## src/rtl/uart_rx.sv

```systemverilog
// uart_rx: 8N1 UART receiver (start bit, 8 data bits LSB first, stop bit).
// Bit period is BAUD_COUNT+1 clk cycles; the start bit is qualified at its
// middle, and every later bit is sampled one bit period after the previous one.
// Optional build macro: UART_RX_MAJORITY_EN -- each sample becomes a 2-of-3
// vote over three consecutive synchronized samples centred on the mid-bit point.
// The decision is taken one cycle later. Requires BAUD_COUNT >= 4.
module uart_rx #(
  parameter int BAUD_COUNT      = 5207,
  parameter int HALF_BAUD_COUNT = BAUD_COUNT / 2
) (
  input  logic       clk,
  input  logic       RST,
  input  logic       RX_LINE,
  output logic [7:0] DATA,
  output logic       DATA_VALID,
  output logic       FRAME_ERR,
  output logic       BUSY
);

  typedef enum logic [1:0] {
    S_IDLE,
    S_START,
    S_DATA,
    S_STOP
  } state_t;

  // Data and stop bits are decided when the counter reaches the full bit count.
  // The start-bit decision point moves one cycle later when majority voting is
  // enabled. That shifts the counter phase for the whole frame by one cycle, so
  // the three-sample window still straddles the true mid-bit point.
  localparam logic [15:0] BIT_END = 16'(BAUD_COUNT);
`ifdef UART_RX_MAJORITY_EN
  localparam logic [15:0] START_POINT = 16'(HALF_BAUD_COUNT + 1);
`else
  localparam logic [15:0] START_POINT = 16'(HALF_BAUD_COUNT);
`endif

  logic        rx_meta_reg;
  logic        rx_s_reg;
  logic        rx_d_reg;
`ifdef UART_RX_MAJORITY_EN
  logic        rx_d2_reg;
`endif
  logic        falling_edge;
  logic        sample_bit;

  state_t      state_reg,   state_next;
  logic [15:0] counter_reg, counter_next;
  logic [2:0]  index_reg,   index_next;
  logic [7:0]  shift_reg,   shift_next;
  logic [7:0]  data_reg,    data_next;
  logic        valid_reg,   valid_next;
  logic        ferr_reg,    ferr_next;

  // Synchronize the asynchronous line and keep history for edge detection and voting.
  always_ff @(posedge clk or posedge RST) begin
    if (RST) begin
      rx_meta_reg <= 1'b1;
      rx_s_reg    <= 1'b1;
      rx_d_reg    <= 1'b1;
`ifdef UART_RX_MAJORITY_EN
      rx_d2_reg   <= 1'b1;
`endif
    end else begin
      rx_meta_reg <= RX_LINE;
      rx_s_reg    <= rx_meta_reg;
      rx_d_reg    <= rx_s_reg;
`ifdef UART_RX_MAJORITY_EN
      rx_d2_reg   <= rx_d_reg;
`endif
    end
  end

  // A falling edge needs a high history bit. A line stuck low after a break
  // therefore cannot retrigger until it has returned high.
  assign falling_edge = rx_d_reg & ~rx_s_reg;

`ifdef UART_RX_MAJORITY_EN
  assign sample_bit = (rx_d2_reg & rx_d_reg) | (rx_d2_reg & rx_s_reg) | (rx_d_reg & rx_s_reg);
`else
  assign sample_bit = rx_s_reg;
`endif

  // Receiver state, counters and output registers.
  always_ff @(posedge clk or posedge RST) begin
    if (RST) begin
      state_reg   <= S_IDLE;
      counter_reg <= 16'd0;
      index_reg   <= 3'd0;
      shift_reg   <= 8'h00;
      data_reg    <= 8'h00;
      valid_reg   <= 1'b0;
      ferr_reg    <= 1'b0;
    end else begin
      state_reg   <= state_next;
      counter_reg <= counter_next;
      index_reg   <= index_next;
      shift_reg   <= shift_next;
      data_reg    <= data_next;
      valid_reg   <= valid_next;
      ferr_reg    <= ferr_next;
    end
  end

  // Next-state logic: count within the current bit, and act at each sample point.
  always_comb begin
    state_next   = state_reg;
    counter_next = counter_reg + 16'd1;
    index_next   = index_reg;
    shift_next   = shift_reg;
    data_next    = data_reg;
    valid_next   = 1'b0;
    ferr_next    = 1'b0;

    case (state_reg)
      S_IDLE: begin
        counter_next = 16'd0;
        index_next   = 3'd0;
        if (falling_edge) begin
          state_next = S_START;
        end
      end

      S_START: begin
        if (counter_reg == START_POINT) begin
          counter_next = 16'd0;
          index_next   = 3'd0;
          // A line that is high again at mid-start was a glitch; drop it silently.
          state_next   = sample_bit ? S_IDLE : S_DATA;
        end
      end

      S_DATA: begin
        if (counter_reg == BIT_END) begin
          counter_next          = 16'd0;
          shift_next[index_reg] = sample_bit;
          if (index_reg == 3'd7) begin
            index_next = 3'd0;
            state_next = S_STOP;
          end else begin
            index_next = index_reg + 3'd1;
          end
        end
      end

      S_STOP: begin
        if (counter_reg == BIT_END) begin
          counter_next = 16'd0;
          state_next   = S_IDLE;
          if (sample_bit) begin
            data_next  = shift_reg;
            valid_next = 1'b1;
          end else begin
            ferr_next  = 1'b1;
          end
        end
      end

      default: begin
        state_next   = S_IDLE;
        counter_next = 16'd0;
        index_next   = 3'd0;
      end
    endcase
  end

  assign DATA       = data_reg;
  assign DATA_VALID = valid_reg;
  assign FRAME_ERR  = ferr_reg;
  assign BUSY       = (state_reg != S_IDLE);

endmodule

```

## config.mk

```make
export PLATFORM = ihp-sg13g2
export DESIGN_NAME = uart_rx
export DESIGN_NICKNAME = d
export VERILOG_FILES = /design/src/rtl/uart_rx.sv
export SDC_FILE = /design/constraint.sdc
export NUM_CORES = 1
export LEC_CHECK = 0
export BUFFER_PORTS_ARGS = -buffer_cell sg13g2_buf_2
export CORE_UTILIZATION = 35
export DETAILED_ROUTE_END_ITERATION = 7
export PLACE_DENSITY = 0.52
export RECOVER_POWER = 25
export SKIP_LAST_GASP = 1
export SYNTH_ARGS = -nofsm -noshare
export SYNTH_HDL_FRONTEND = slang
export SYNTH_SLANG_ARGS = --single-unit
```

## constraint.sdc

```tcl
create_clock -name clk -period 1.44 [get_ports clk]
set_input_delay 0.072 -clock clk [delete_from_list [all_inputs] [get_ports clk]]
set_output_delay 0.072 -clock clk [all_outputs]
set_load 0.005 [all_outputs]
```

==> metrics, run 1 <==
gp weighted congestion=0.452; total CTS buffers=9; clock skew after layout=0.00500 ns; vias per inst=6.03; First-pass DRT Iterations=4; global-route wire length before repair=8.61 mm; kind of capture point of the worst setup path=flip-flop; sink count of the clock tree=42; Post-Syn Area per Cell=19.8 um2; leakage power=377 nW; total number of placement rows=26; ratio of final minimum period to clock period=0.927; number of nets in the final layout=222; proportion of netlist area held by the largest area contributor=0.587; H-Tree Depth=3; actual transition at the worst max-transition pin=0.273 ns; number of max-fanout violations in the final report=0; Critical Path Max Stage Delay=0.22 ns; antenna violations before repair=0; Starting Density=0.357; Post-Syn Instances=177; routed wirelength normalized by instance count=23.3 um; path type of the worst min-delay path=input port to async pin; post-synthesis to final-layout area growth=12.7%; top-level I/O count=14; maximum resistive drop on vdd=0.00303 V; clk buf depth=2; Primary FF master, synth=sg13g2_dfrbpq_1; number of design rule violations left after detail routing=0; cell with the largest stage delay on the worst path=sg13g2_dfrbpq_1; run status=complete, no violations; die area=18300 um2; core area=9810 um2; floorplan die width=135 um; number of routed nets with antenna violations=0; Critical Path Start Type=flip-flop; synthesis-stage register bit count=42; HPWL after detailed placement=3.87 mm; routed wire length=5.20 mm; GRT Overall Usage=0.0438; cell at the root of the clock tree=sg13g2_buf_4; CTS tree=built; diode insertion count for antenna repair=0; Final Setup Violations=0; clock slew seen by the registers of the worst setup and hold paths=0.04 ns; final-report hold violation count=0; iteration-0 DRC count of the detailed router=57; Critical Path RT=1.56 ns; Crit path top cell by count=sg13g2_nand4_1; cells along the critical path=nand4_1 > buf_2 > nor2_2 > nand4_1 > buf_4 > nor3_1 > mux2_1; final critical-path required period=1.33 ns; cell taking the most area after synthesis=sg13g2_dfrbpq_1; smallest setup slack after layout=0.105 ns; number of global-route vias before repair=1406; unrepaired setup endpoints after global routing=false; power density normalized to cell area=597 nW/um2; die outline height=135 um; Fmax achieved=749 MHz; share of synthesized area occupied by flip-flops and latches=0.587; number of flip-flops in the largest register=16; number of buffer cells added on primary ports=13; Sum Neg Setup Slack=0 ns; final global-route overflow total=0; FF-to-FF setup slack=0.11 ns; largest driver fanout on the critical path=8; leading post-synthesis cells by instance count=sg13g2_dfrbpq_1, sg13g2_nor2_1, sg13g2_mux2_1, sg13g2_nand2_1, sg13g2_inv_1; Synth area leaders=sg13g2_dfrbpq_1, sg13g2_mux2_1, sg13g2_nor2_1; pins over their slew limit=0; total of warnings raised by yosys=1; share of final-layout standard cells stronger than drive strength 1=0.135; detailed-route via count=1345; R2R Path Start=counter_reg[4]$_DFF_PP0_; post-synthesis net count=180; worst reg2reg endpoint=shift_reg[7]$_DFFE_PP0P_; cell area after synthesis=3510 um2; worst slack after detailed placement=0.0980 ns; max-cap violations=0; crit path kind=flip-flop to flip-flop; largest net degree at the start of global routing=9; Crit path arrival time=1.45 ns; most repeated cell in the gate-level netlist after synthesis=sg13g2_dfrbpq_1; Netlist cell types=26; FILL cells=626; Taps Inserted=0; clock latency on the worst-skew pair=0.24 ns; FF-to-FF path depth=7; worst relative slew slack=0.891
==> report_power, final <==
group	total, mW	internal, mW	switching [mW]
registers	1.69	1.65	0.0334
logic	0.162	0.0635	0.0990
clock network	0.512	0.242	0.270
==> worst max-delay path: cells and delay by family (launching register included) <==
kind                   cells  cell delay (ns)
and+or+nand+nor            4             0.54
buffers and inverters      2             0.25
DFF                        1             0.22
muxes                      1             0.21
==> through the flow <==
stage	hold WS, ns	util	total power [mW]	area [um2]	std cells
floorplan	0.123	-	1.80	3510	177
global placement	0.182	0.382	1.87	3740	206
detailed placement	0.181	0.382	1.87	3740	206
CTS	0.160	0.400	2.38	3920	222
global route	0.154	0.403	2.46	3950	223
finish	0.158	0.403	2.36	3950	223
==> how the worst max path moves through the flow <==
stage | cells past startpoint | to | slack [ns] | start
3_3_place_gp | 6 | shift_reg[6]$_DFFE_PP0P_ | 0.11 | counter_reg[4]$_DFF_PP0_
5_1_grt | 7 | shift_reg[7]$_DFFE_PP0P_ | 0.02 | counter_reg[4]$_DFF_PP0_
4_1_cts | 7 | DATA[2]$_DFFE_PP0P_ | 0.08 | counter_reg[14]$_DFF_PP0_
6_report | 7 | shift_reg[7]$_DFFE_PP0P_ | 0.11 | counter_reg[4]$_DFF_PP0_
2_1_floorplan | 6 | shift_reg[6]$_DFFE_PP0P_ | 0.16 | counter_reg[2]$_DFF_PP0_
3_5_place_dp | 7 | DATA[2]$_DFFE_PP0P_ | 0.1 | counter_reg[13]$_DFF_PP0_
==> repair_timing <==
item	4_1_cts	5_1_grt
hold buffers	1	0
setup buffers	0	1
resized for setup	0	3
endpoints found under the setup margin	0	11
hold endpoints to repair	1	0
==> routing by layer <==
metal / wire length (um) / global-route usage
Metal2: 2890 / 0.115
Metal3: 2250 / 0.0659
Metal4: 53 / 0.000259
Metal5: 0 / 0
==> cell families (layout without fill, tap and decap cells) <==
kind of cell / after synthesis / after routing / synth area share
buffers and inverters: 16 / 62 / 0.0300
multiplexers: 17 / 17 / 0.0879
flip-flops: 42 / 42 / 0.587
XOR/XNOR: 17 / 17 / 0.0704
AO/OA/AOI/OAI: 7 / 7 / 0.0202
AND/OR/NAND/NOR: 78 / 78 / 0.205
==> layout by cell type (no fill, tap or decap), drive strengths merged, types with 4 or more instances in the layout <==
cell,synthesis,layout
dfrbpq,42,42
nor3,8,8
nand2b,4,4
nand2,12,12
nor4,9,9
xor2,8,8
nor2,22,22
buf,5,44
xnor2,9,9
inv,11,17
nand4,8,8
nand3,7,7
mux2,17,17
==> area by class of cell <==
cell class	instances	area, um2	area share
inverter	11	59.9	0.0151
clock buffer	9	131	0.0330
multi-input combinational	119	1370	0.346
timing repair buffer	36	307	0.0776
clock inverter	6	32.7	0.00826
sequential	42	2060	0.520
(Power assumes the default switching activity.)
==> inputs of run 2 (changes only) <==
--- a/config.mk
+++ b/config.mk
@@ -8,8 +8,9 @@
 export BUFFER_PORTS_ARGS = -buffer_cell sg13g2_buf_2
 export CORE_UTILIZATION = 35
 export DETAILED_ROUTE_END_ITERATION = 7
-export PLACE_DENSITY = 0.52
+export PLACE_DENSITY = 0.54
 export RECOVER_POWER = 25
+export REMOVE_ABC_BUFFERS = 1
 export SKIP_LAST_GASP = 1
 export SYNTH_ARGS = -nofsm -noshare
 export SYNTH_HDL_FRONTEND = slang
==> constraint.sdc (replaced) <==
create_clock -name clk -period 1.1 [get_ports clk]
set_input_delay 0.055 -clock clk [delete_from_list [all_inputs] [get_ports clk]]
set_output_delay 0.055 -clock clk [all_outputs]
set_load 0.005 [all_outputs]
==> run 2 against run 1 <==
The flow now finishes with violations (setup timing). Count of clock-buffer cells in the layout did not move. Sequential power rose by 30%. Register-to-register slack lost 0.22 ns. Clock skew is essentially flat. Critical path type unchanged.
==> metrics, run 2 (synthesized netlist as in run 1, its figures left out) <==
unrepaired setup endpoints after global routing=true; number of design rule violations left after detail routing=0 (unchanged); smallest setup slack after layout=-0.119 ns (-0.225 ns); Critical Path RT=1.21 ns (-0.35 ns); die area=18300 um2 (unchanged); DR WL Metal4=85 um (+60%); Taps Inserted=0 (unchanged); kind of capture point of the worst setup path=flip-flop; core area=9810 um2 (unchanged); clk buf depth=2 (unchanged); routed length on Metal3=2.37 mm (+5.2%); routed wirelength normalized by instance count=22.1 um (-5.1%); Critical Path Start Type=flip-flop; Metal2 GRT Util=0.124 (+0.00905); GRT Overall Usage=0.0478 (+0.00394); clock slew seen by the registers of the worst setup and hold paths=0.04 ns (about the same); most used cells in the layout excluding fill and tap cells=sg13g2_buf_1, sg13g2_dfrbpq_1, sg13g2_nor2_1, sg13g2_buf_2, sg13g2_mux2_1; largest driver fanout on the critical path=8 (unchanged); crit path kind=flip-flop to flip-flop; number of instances in the placed design=240 (+17%); top-level I/O count=14 (unchanged); diode insertion count for antenna repair=0 (unchanged); path type of the worst min-delay path=input port to async pin; Non-Filler Instances=264 (+18%); largest net degree at the start of global routing=9 (unchanged); cell at the root of the clock tree=sg13g2_buf_4; max-cap violations=0 (unchanged); number of buffer cells added on primary ports=13 (unchanged); gp weighted congestion=0.443 (-2.1%); Fmax achieved=820 MHz (+9.5%); actual transition at the worst max-transition pin=0.202 ns (-0.0708 ns); H-Tree Depth=3 (unchanged); total number of placement rows=26 (unchanged); die outline height=135 um (unchanged); Overall Power=3.12 mW (+32%); clock skew after layout=0.00529 ns (+0.000290 ns); First-pass DRT Iterations=4 (unchanged); number of nets in the final layout=263 (+18%); worst slack after detailed placement=-0.213 ns (-0.311 ns); run status=finished with violations; final global-route overflow total=0 (unchanged); iteration-0 DRC count of the detailed router=91 (+60%); number of flip-flops in the largest register=16 (unchanged); total CTS buffers=9 (unchanged); final critical-path required period=1.22 ns (-0.115 ns); sink count of the clock tree=42 (unchanged); share of final-layout standard cells stronger than drive strength 1=0.201 (+0.0662); maximum resistive drop on vdd=0.00598 V (+97%); clock latency on the worst-skew pair=0.23 ns (about the same); number of max-fanout violations in the final report=0 (unchanged); Most Used Layer, Global Route=Metal2; vias per inst=5.57 (-7.7%); routed wire length=5.84 mm (+12%); Metal3 capacity usage during global routing=0.0728 (+0.00693); Final Setup Violations=28 (+28); pins over their slew limit=0 (unchanged); violated checks=setup timing; leakage power=358 nW (-4.9%); most common cell after layout, fill and taps aside=sg13g2_buf_1; floorplan die width=135 um (unchanged); detailed-route via count=1470 (+9.3%); Starting Density=0.357 (unchanged); CTS tree=built; antenna violations before repair=0 (unchanged); worst relative slew slack=0.919 (+0.0282); Crit path arrival time=1.33 ns (-0.12 ns); ratio of final minimum period to clock period=1.11 (+0.182); power density normalized to cell area=708 nW/um2 (+18%); global-route wire length before repair=9.53 mm (+11%); global-route track usage on Metal4=0.000259 (unchanged); number of routed nets with antenna violations=0 (unchanged); detailed-routing wirelength on Metal2=3.38 mm (+17%); number of global-route vias before repair=1563 (+11%); final-report hold violation count=0 (unchanged); post-synthesis to final-layout area growth=25.9%; HPWL after detailed placement=4.26 mm (+10%)
[run 2: cell types whose count changed in the layout (fill, tap and decap cells not counted), moves of 2 or more]
cell            before  now
sg13g2_nand2_2       0    2
sg13g2_buf_2        16   20
sg13g2_nor3_2        0    4
sg13g2_nor4_2        3    8
sg13g2_nor3_1        8    4
sg13g2_buf_1        18   51
sg13g2_nand2_1      12   10
sg13g2_nor4_1        6    1
sg13g2_buf_8         0    3
[run 2: report_power, final]
part           total [mW]  switching, mW  internal (mW)
clock network       0.662          0.345          0.317
registers            2.19         0.0247           2.17
logic               0.269          0.160          0.109
total                3.12          0.530           2.59
[run 2: path summary, 6_finish.rpt]
| check | from | end | slack [ns] | depth (start not counted) |
|---|---|---|---|---|
| max reg2reg | counter_reg[5]$_DFF_PP0_ | shift_reg[1]$_DFFE_PP0P_ | -0.12 | 7 |
| max | counter_reg[5]$_DFF_PP0_ | shift_reg[1]$_DFFE_PP0P_ | -0.12 | 7 |
| max in group asynchronous | RST | counter_reg[5]$_DFF_PP0_ | 0.58 | 4 |
| min | RST | FRAME_ERR$_DFF_PP0_ | 0.15 | 2 |
| min in group clk | rx_meta_reg$_DFF_PP1_ | rx_s_reg$_DFF_PP1_ | 0.19 | 0 |
| min reg2reg | rx_meta_reg$_DFF_PP1_ | rx_s_reg$_DFF_PP1_ | 0.19 | 0 |
[run 2: critical path: stages (launching register included)]
cell	delay, ns
sg13g2_dfrbpq_1	0.18
sg13g2_nand2b_1	0.09
sg13g2_nor4_2	0.12
sg13g2_buf_1	0.11
sg13g2_nand4_1	0.14
sg13g2_buf_4	0.14
sg13g2_nor3_1	0.13
sg13g2_mux2_1	0.18
[run 2: cell type report]
class,count,area [um2]
Inverter,11,61.7
Fill cell,586,5400
Sequential cell,42,2060
Timing Repair Buffer,77,668
Clock buffer,9,131
Multi-Input combinational cell,119,1460
Clock inverter,6,32.7
[run 2: through the flow]
step | TNS, ns | hold slack, ns | cell area (um2) | util
final | -2.10 | 0.148 | 4410 | 0.450
after global routing | -4.86 | 0.158 | 4410 | 0.450
after global placement | -2.76 | 0.163 | 4020 | 0.409
after detailed placement | -2.65 | 0.165 | 4020 | 0.409
after CTS | -1.66 | 0.144 | 4390 | 0.447
after floorplan | -5.98 | 0.106 | 3460 | -
[run 2: timing repair]
item	in CTS	in global routing
pin swaps	12	12
setup buffers	12	4
resized for setup	15	10
hold buffers	1	0
hold endpoints to repair	1	0
endpoints found under the setup margin	30	36
[run 2: metal layers]
layer	share of wire	vias to the layer above
Metal1	-	814
Metal2	0.58	641
Metal3	0.41	15
Metal4	0.015	0
Metal5	0	-
==> inputs of run 3 (changes only) <==
--- a/config.mk
+++ b/config.mk
@@ -5,10 +5,11 @@
 export SDC_FILE = /design/constraint.sdc
 export NUM_CORES = 1
 export LEC_CHECK = 0
+export ABC_CLOCK_PERIOD_IN_PS = 1580
 export BUFFER_PORTS_ARGS = -buffer_cell sg13g2_buf_2
 export CORE_UTILIZATION = 35
 export DETAILED_ROUTE_END_ITERATION = 7
-export PLACE_DENSITY = 0.54
+export PLACE_DENSITY = 0.52
 export RECOVER_POWER = 25
 export REMOVE_ABC_BUFFERS = 1
 export SKIP_LAST_GASP = 1
==> constraint.sdc (replaced) <==
create_clock -name clk -period 1.58 [get_ports clk]
set_input_delay 0.079 -clock clk [delete_from_list [all_inputs] [get_ports clk]]
set_output_delay 0.079 -clock clk [all_outputs]
set_load 0.005 [all_outputs]
==> run 3 against run 2 <==
The flow now finishes without violations. Register-to-register slack improved by 0.29 ns. Final area down 12%. Non-clock buffer count decreased by 48. Critical path type unchanged. Critical endpoint is now shift_reg[6]$_DFFE_PP0P_. Largest power group unchanged.
==> metrics, run 3 (synthesized netlist as in run 1, its figures left out) <==
most common cell after layout, fill and taps aside=sg13g2_dfrbpq_1; Final Setup Violations=0 (-100%); path type of the worst min-delay path=flip-flop to flip-flop; global-route wire length before repair=8.68 mm (-8.9%); vias per inst=6.25 (+12%); post-synthesis to final-layout area growth=10.4%; total setup buffers inserted after CTS=0 (-12); P_int=1.78 mW (-31%); Starting Density=0.357 (unchanged); clock latency on the worst-skew pair=0.23 ns (about the same); floorplan die width=135 um (unchanged); iteration-0 DRC count of the detailed router=83 (-8.8%); number of design rule violations left after detail routing=0 (unchanged); GRT Overall Usage=0.0439 (-0.00389); gp weighted congestion=0.453 (+2.3%); final critical-path required period=1.41 ns (+0.194 ns); clock slew seen by the registers of the worst setup and hold paths=0.05 ns (about the same); number of max-fanout violations in the final report=0 (unchanged); sink count of the clock tree=42 (unchanged); standard cell area after detailed placement=3690 um2 (-8.1%); largest net degree at the start of global routing=9 (unchanged); clk buf depth=2 (unchanged); detailed-route via count=1350 (-8.2%); FILL cells=619 (+5.6%); Sw Pwr=0.359 mW (-32%); unrepaired setup endpoints after global routing=false; max-cap violations=0 (unchanged); pins over their slew limit=0 (unchanged); ratio of final minimum period to clock period=0.895 (-0.214); largest driver fanout on the critical path=8 (unchanged); sequential fraction of design power=0.721 (+0.019); antenna violations before repair=0 (unchanged); Overall Power=2.14 mW (-31%); Critical Path RT=1.70 ns (+0.49 ns); share of final-layout standard cells stronger than drive strength 1=0.120 (-0.0804); maximum resistive drop on vdd=0.00295 V (-51%); part of the total power dissipated in the clock network=0.216 (+0.004); HPWL after detailed placement=3.99 mm (-6.4%); Sum Neg Setup Slack=0 ns (+2.10 ns); Design Area, Final=3870 um2 (-12%); total CTS buffers=9 (unchanged); diode insertion count for antenna repair=0 (unchanged); First-pass DRT Iterations=4 (unchanged); actual transition at the worst max-transition pin=0.346 ns (+0.143 ns); H-Tree Depth=3 (unchanged); cells along the critical path=nand2b_1 > nor4_2 > nand4_1 > buf_1 > nor4_1 > mux2_1; number of global-route vias before repair=1419 (-9.2%); number of routed nets with antenna violations=0 (unchanged); power density normalized to cell area=553 nW/um2 (-22%); die area=18300 um2 (unchanged); CTS tree=built; cell at the root of the clock tree=sg13g2_buf_4; Crit path arrival time=1.53 ns (+0.20 ns); Critical Path Start Type=flip-flop; routed wirelength normalized by instance count=24.7 um (+12%); leakage power=384 nW (+7.1%); total number of placement rows=26 (unchanged); switching share of power=0.168 (-0.00202); core area=9810 um2 (unchanged); Critical Path Max Stage Delay=0.24 ns (+0.06 ns); number of nets in the final layout=215 (-18%); die outline height=135 um (unchanged); number of flip-flops in the largest register=16 (unchanged); Buffers & Inverters on Critical Path=1 (-1); final-report hold violation count=0 (unchanged); Taps Inserted=0 (unchanged); clock skew after layout=0.00513 ns (-0.000160 ns); combinational share of power=0.063 (-0.023); family of cells with the greatest summed delay on the critical path=simple AND/OR/NAND/NOR gates; routed wire length=5.34 mm (-8.5%); kind of capture point of the worst setup path=flip-flop; top-level I/O count=14 (unchanged); run status=complete, no violations; number of buffer cells added on primary ports=13 (unchanged); most used cells in the layout excluding fill and tap cells=sg13g2_dfrbpq_1, sg13g2_nor2_1, sg13g2_inv_1, sg13g2_mux2_1, sg13g2_buf_2; worst relative slew slack=0.862 (-0.0571); Fmax achieved=707 MHz (-14%); final global-route overflow total=0 (unchanged); crit path kind=flip-flop to flip-flop; cell with the largest stage delay on the worst path=sg13g2_dfrbpq_1
## run 3: cell count changes in the layout (fill, tap and decap cells not counted), moves of 2 or more
cell / change
sg13g2_nor3_2: -4
sg13g2_nand2_2: -2
sg13g2_buf_1: -38
sg13g2_nor3_1: +4
sg13g2_buf_8: -3
sg13g2_buf_2: -5
sg13g2_nand2_1: +2
sg13g2_nor4_1: +7
sg13g2_nor4_2: -7
sg13g2_buf_4: -2
## run 3: worst reg2reg max path: cells and delay by family (launching register included)
kind	cells	stage delay, ns
buffers and inverters	1	0.17
flip-flops	1	0.24
multiplexers	1	0.20
AND/OR/NAND/NOR	4	0.70
## run 3: final cells by class
| cell class | instances | area [um2] | area share |
|---|---|---|---|
| Sequential cell | 42 | 2060 | 0.531 |
| Clock inverter | 6 | 32.7 | 0.00843 |
| Multi-Input combinational cell | 119 | 1340 | 0.347 |
| Inverter | 11 | 59.9 | 0.0155 |
| Timing Repair Buffer | 29 | 247 | 0.0637 |
| Clock buffer | 9 | 131 | 0.0337 |
## run 3: path summary, 6_finish.rpt
path	startpoint	cells past startpoint	slack [ns]	endpoint
hold reg to reg	rx_meta_reg$_DFF_PP1_	0	0.20	rx_s_reg$_DFF_PP1_
setup / recovery	counter_reg[5]$_DFF_PP0_	6	0.17	shift_reg[6]$_DFFE_PP0P_
setup reg to reg	counter_reg[5]$_DFF_PP0_	6	0.17	shift_reg[6]$_DFFE_PP0P_
max in group asynchronous	RST	4	0.97	counter_reg[3]$_DFF_PP0_
min in group asynchronous	RST	2	0.21	rx_meta_reg$_DFF_PP1_
hold / removal	rx_meta_reg$_DFF_PP1_	0	0.20	rx_s_reg$_DFF_PP1_
## run 3: metrics by stage
stage	cells	setup WS (ns)	utilization	hold WS (ns)
after floorplan	172	0.149	-	0.130
after global placement	200	0.193	0.376	0.186
after detailed placement	200	0.185	0.376	0.189
after CTS	216	0.176	0.395	0.201
after global routing	216	0.0509	0.395	0.209
final	216	0.166	0.395	0.199
## run 3: routing by layer
metal | wire [um] | global-route usage | up-vias
Metal5 | 0 | 0 | -
Metal4 | 69 | 0 | 0
Metal3 | 2220 | 0.0647 | 14
Metal2 | 3060 | 0.117 | 613
Metal1 | - | - | 723
## run 3: power groups by stage
stage	Sequential, mW	Combinational [mW]	Clock, mW
global route	1.55	0.151	0.517
finish	1.54	0.134	0.463
floorplan	1.57	0.0759	0
global placement	1.56	0.131	0
CTS	1.54	0.136	0.476
detailed placement	1.56	0.132	0
## run 3: timing repair
item,4_1_cts,5_1_grt
endpoints found under the hold margin,1,0
setup endpoints to repair,0,0
gates resized for setup,0,0
hold buffers,1,0
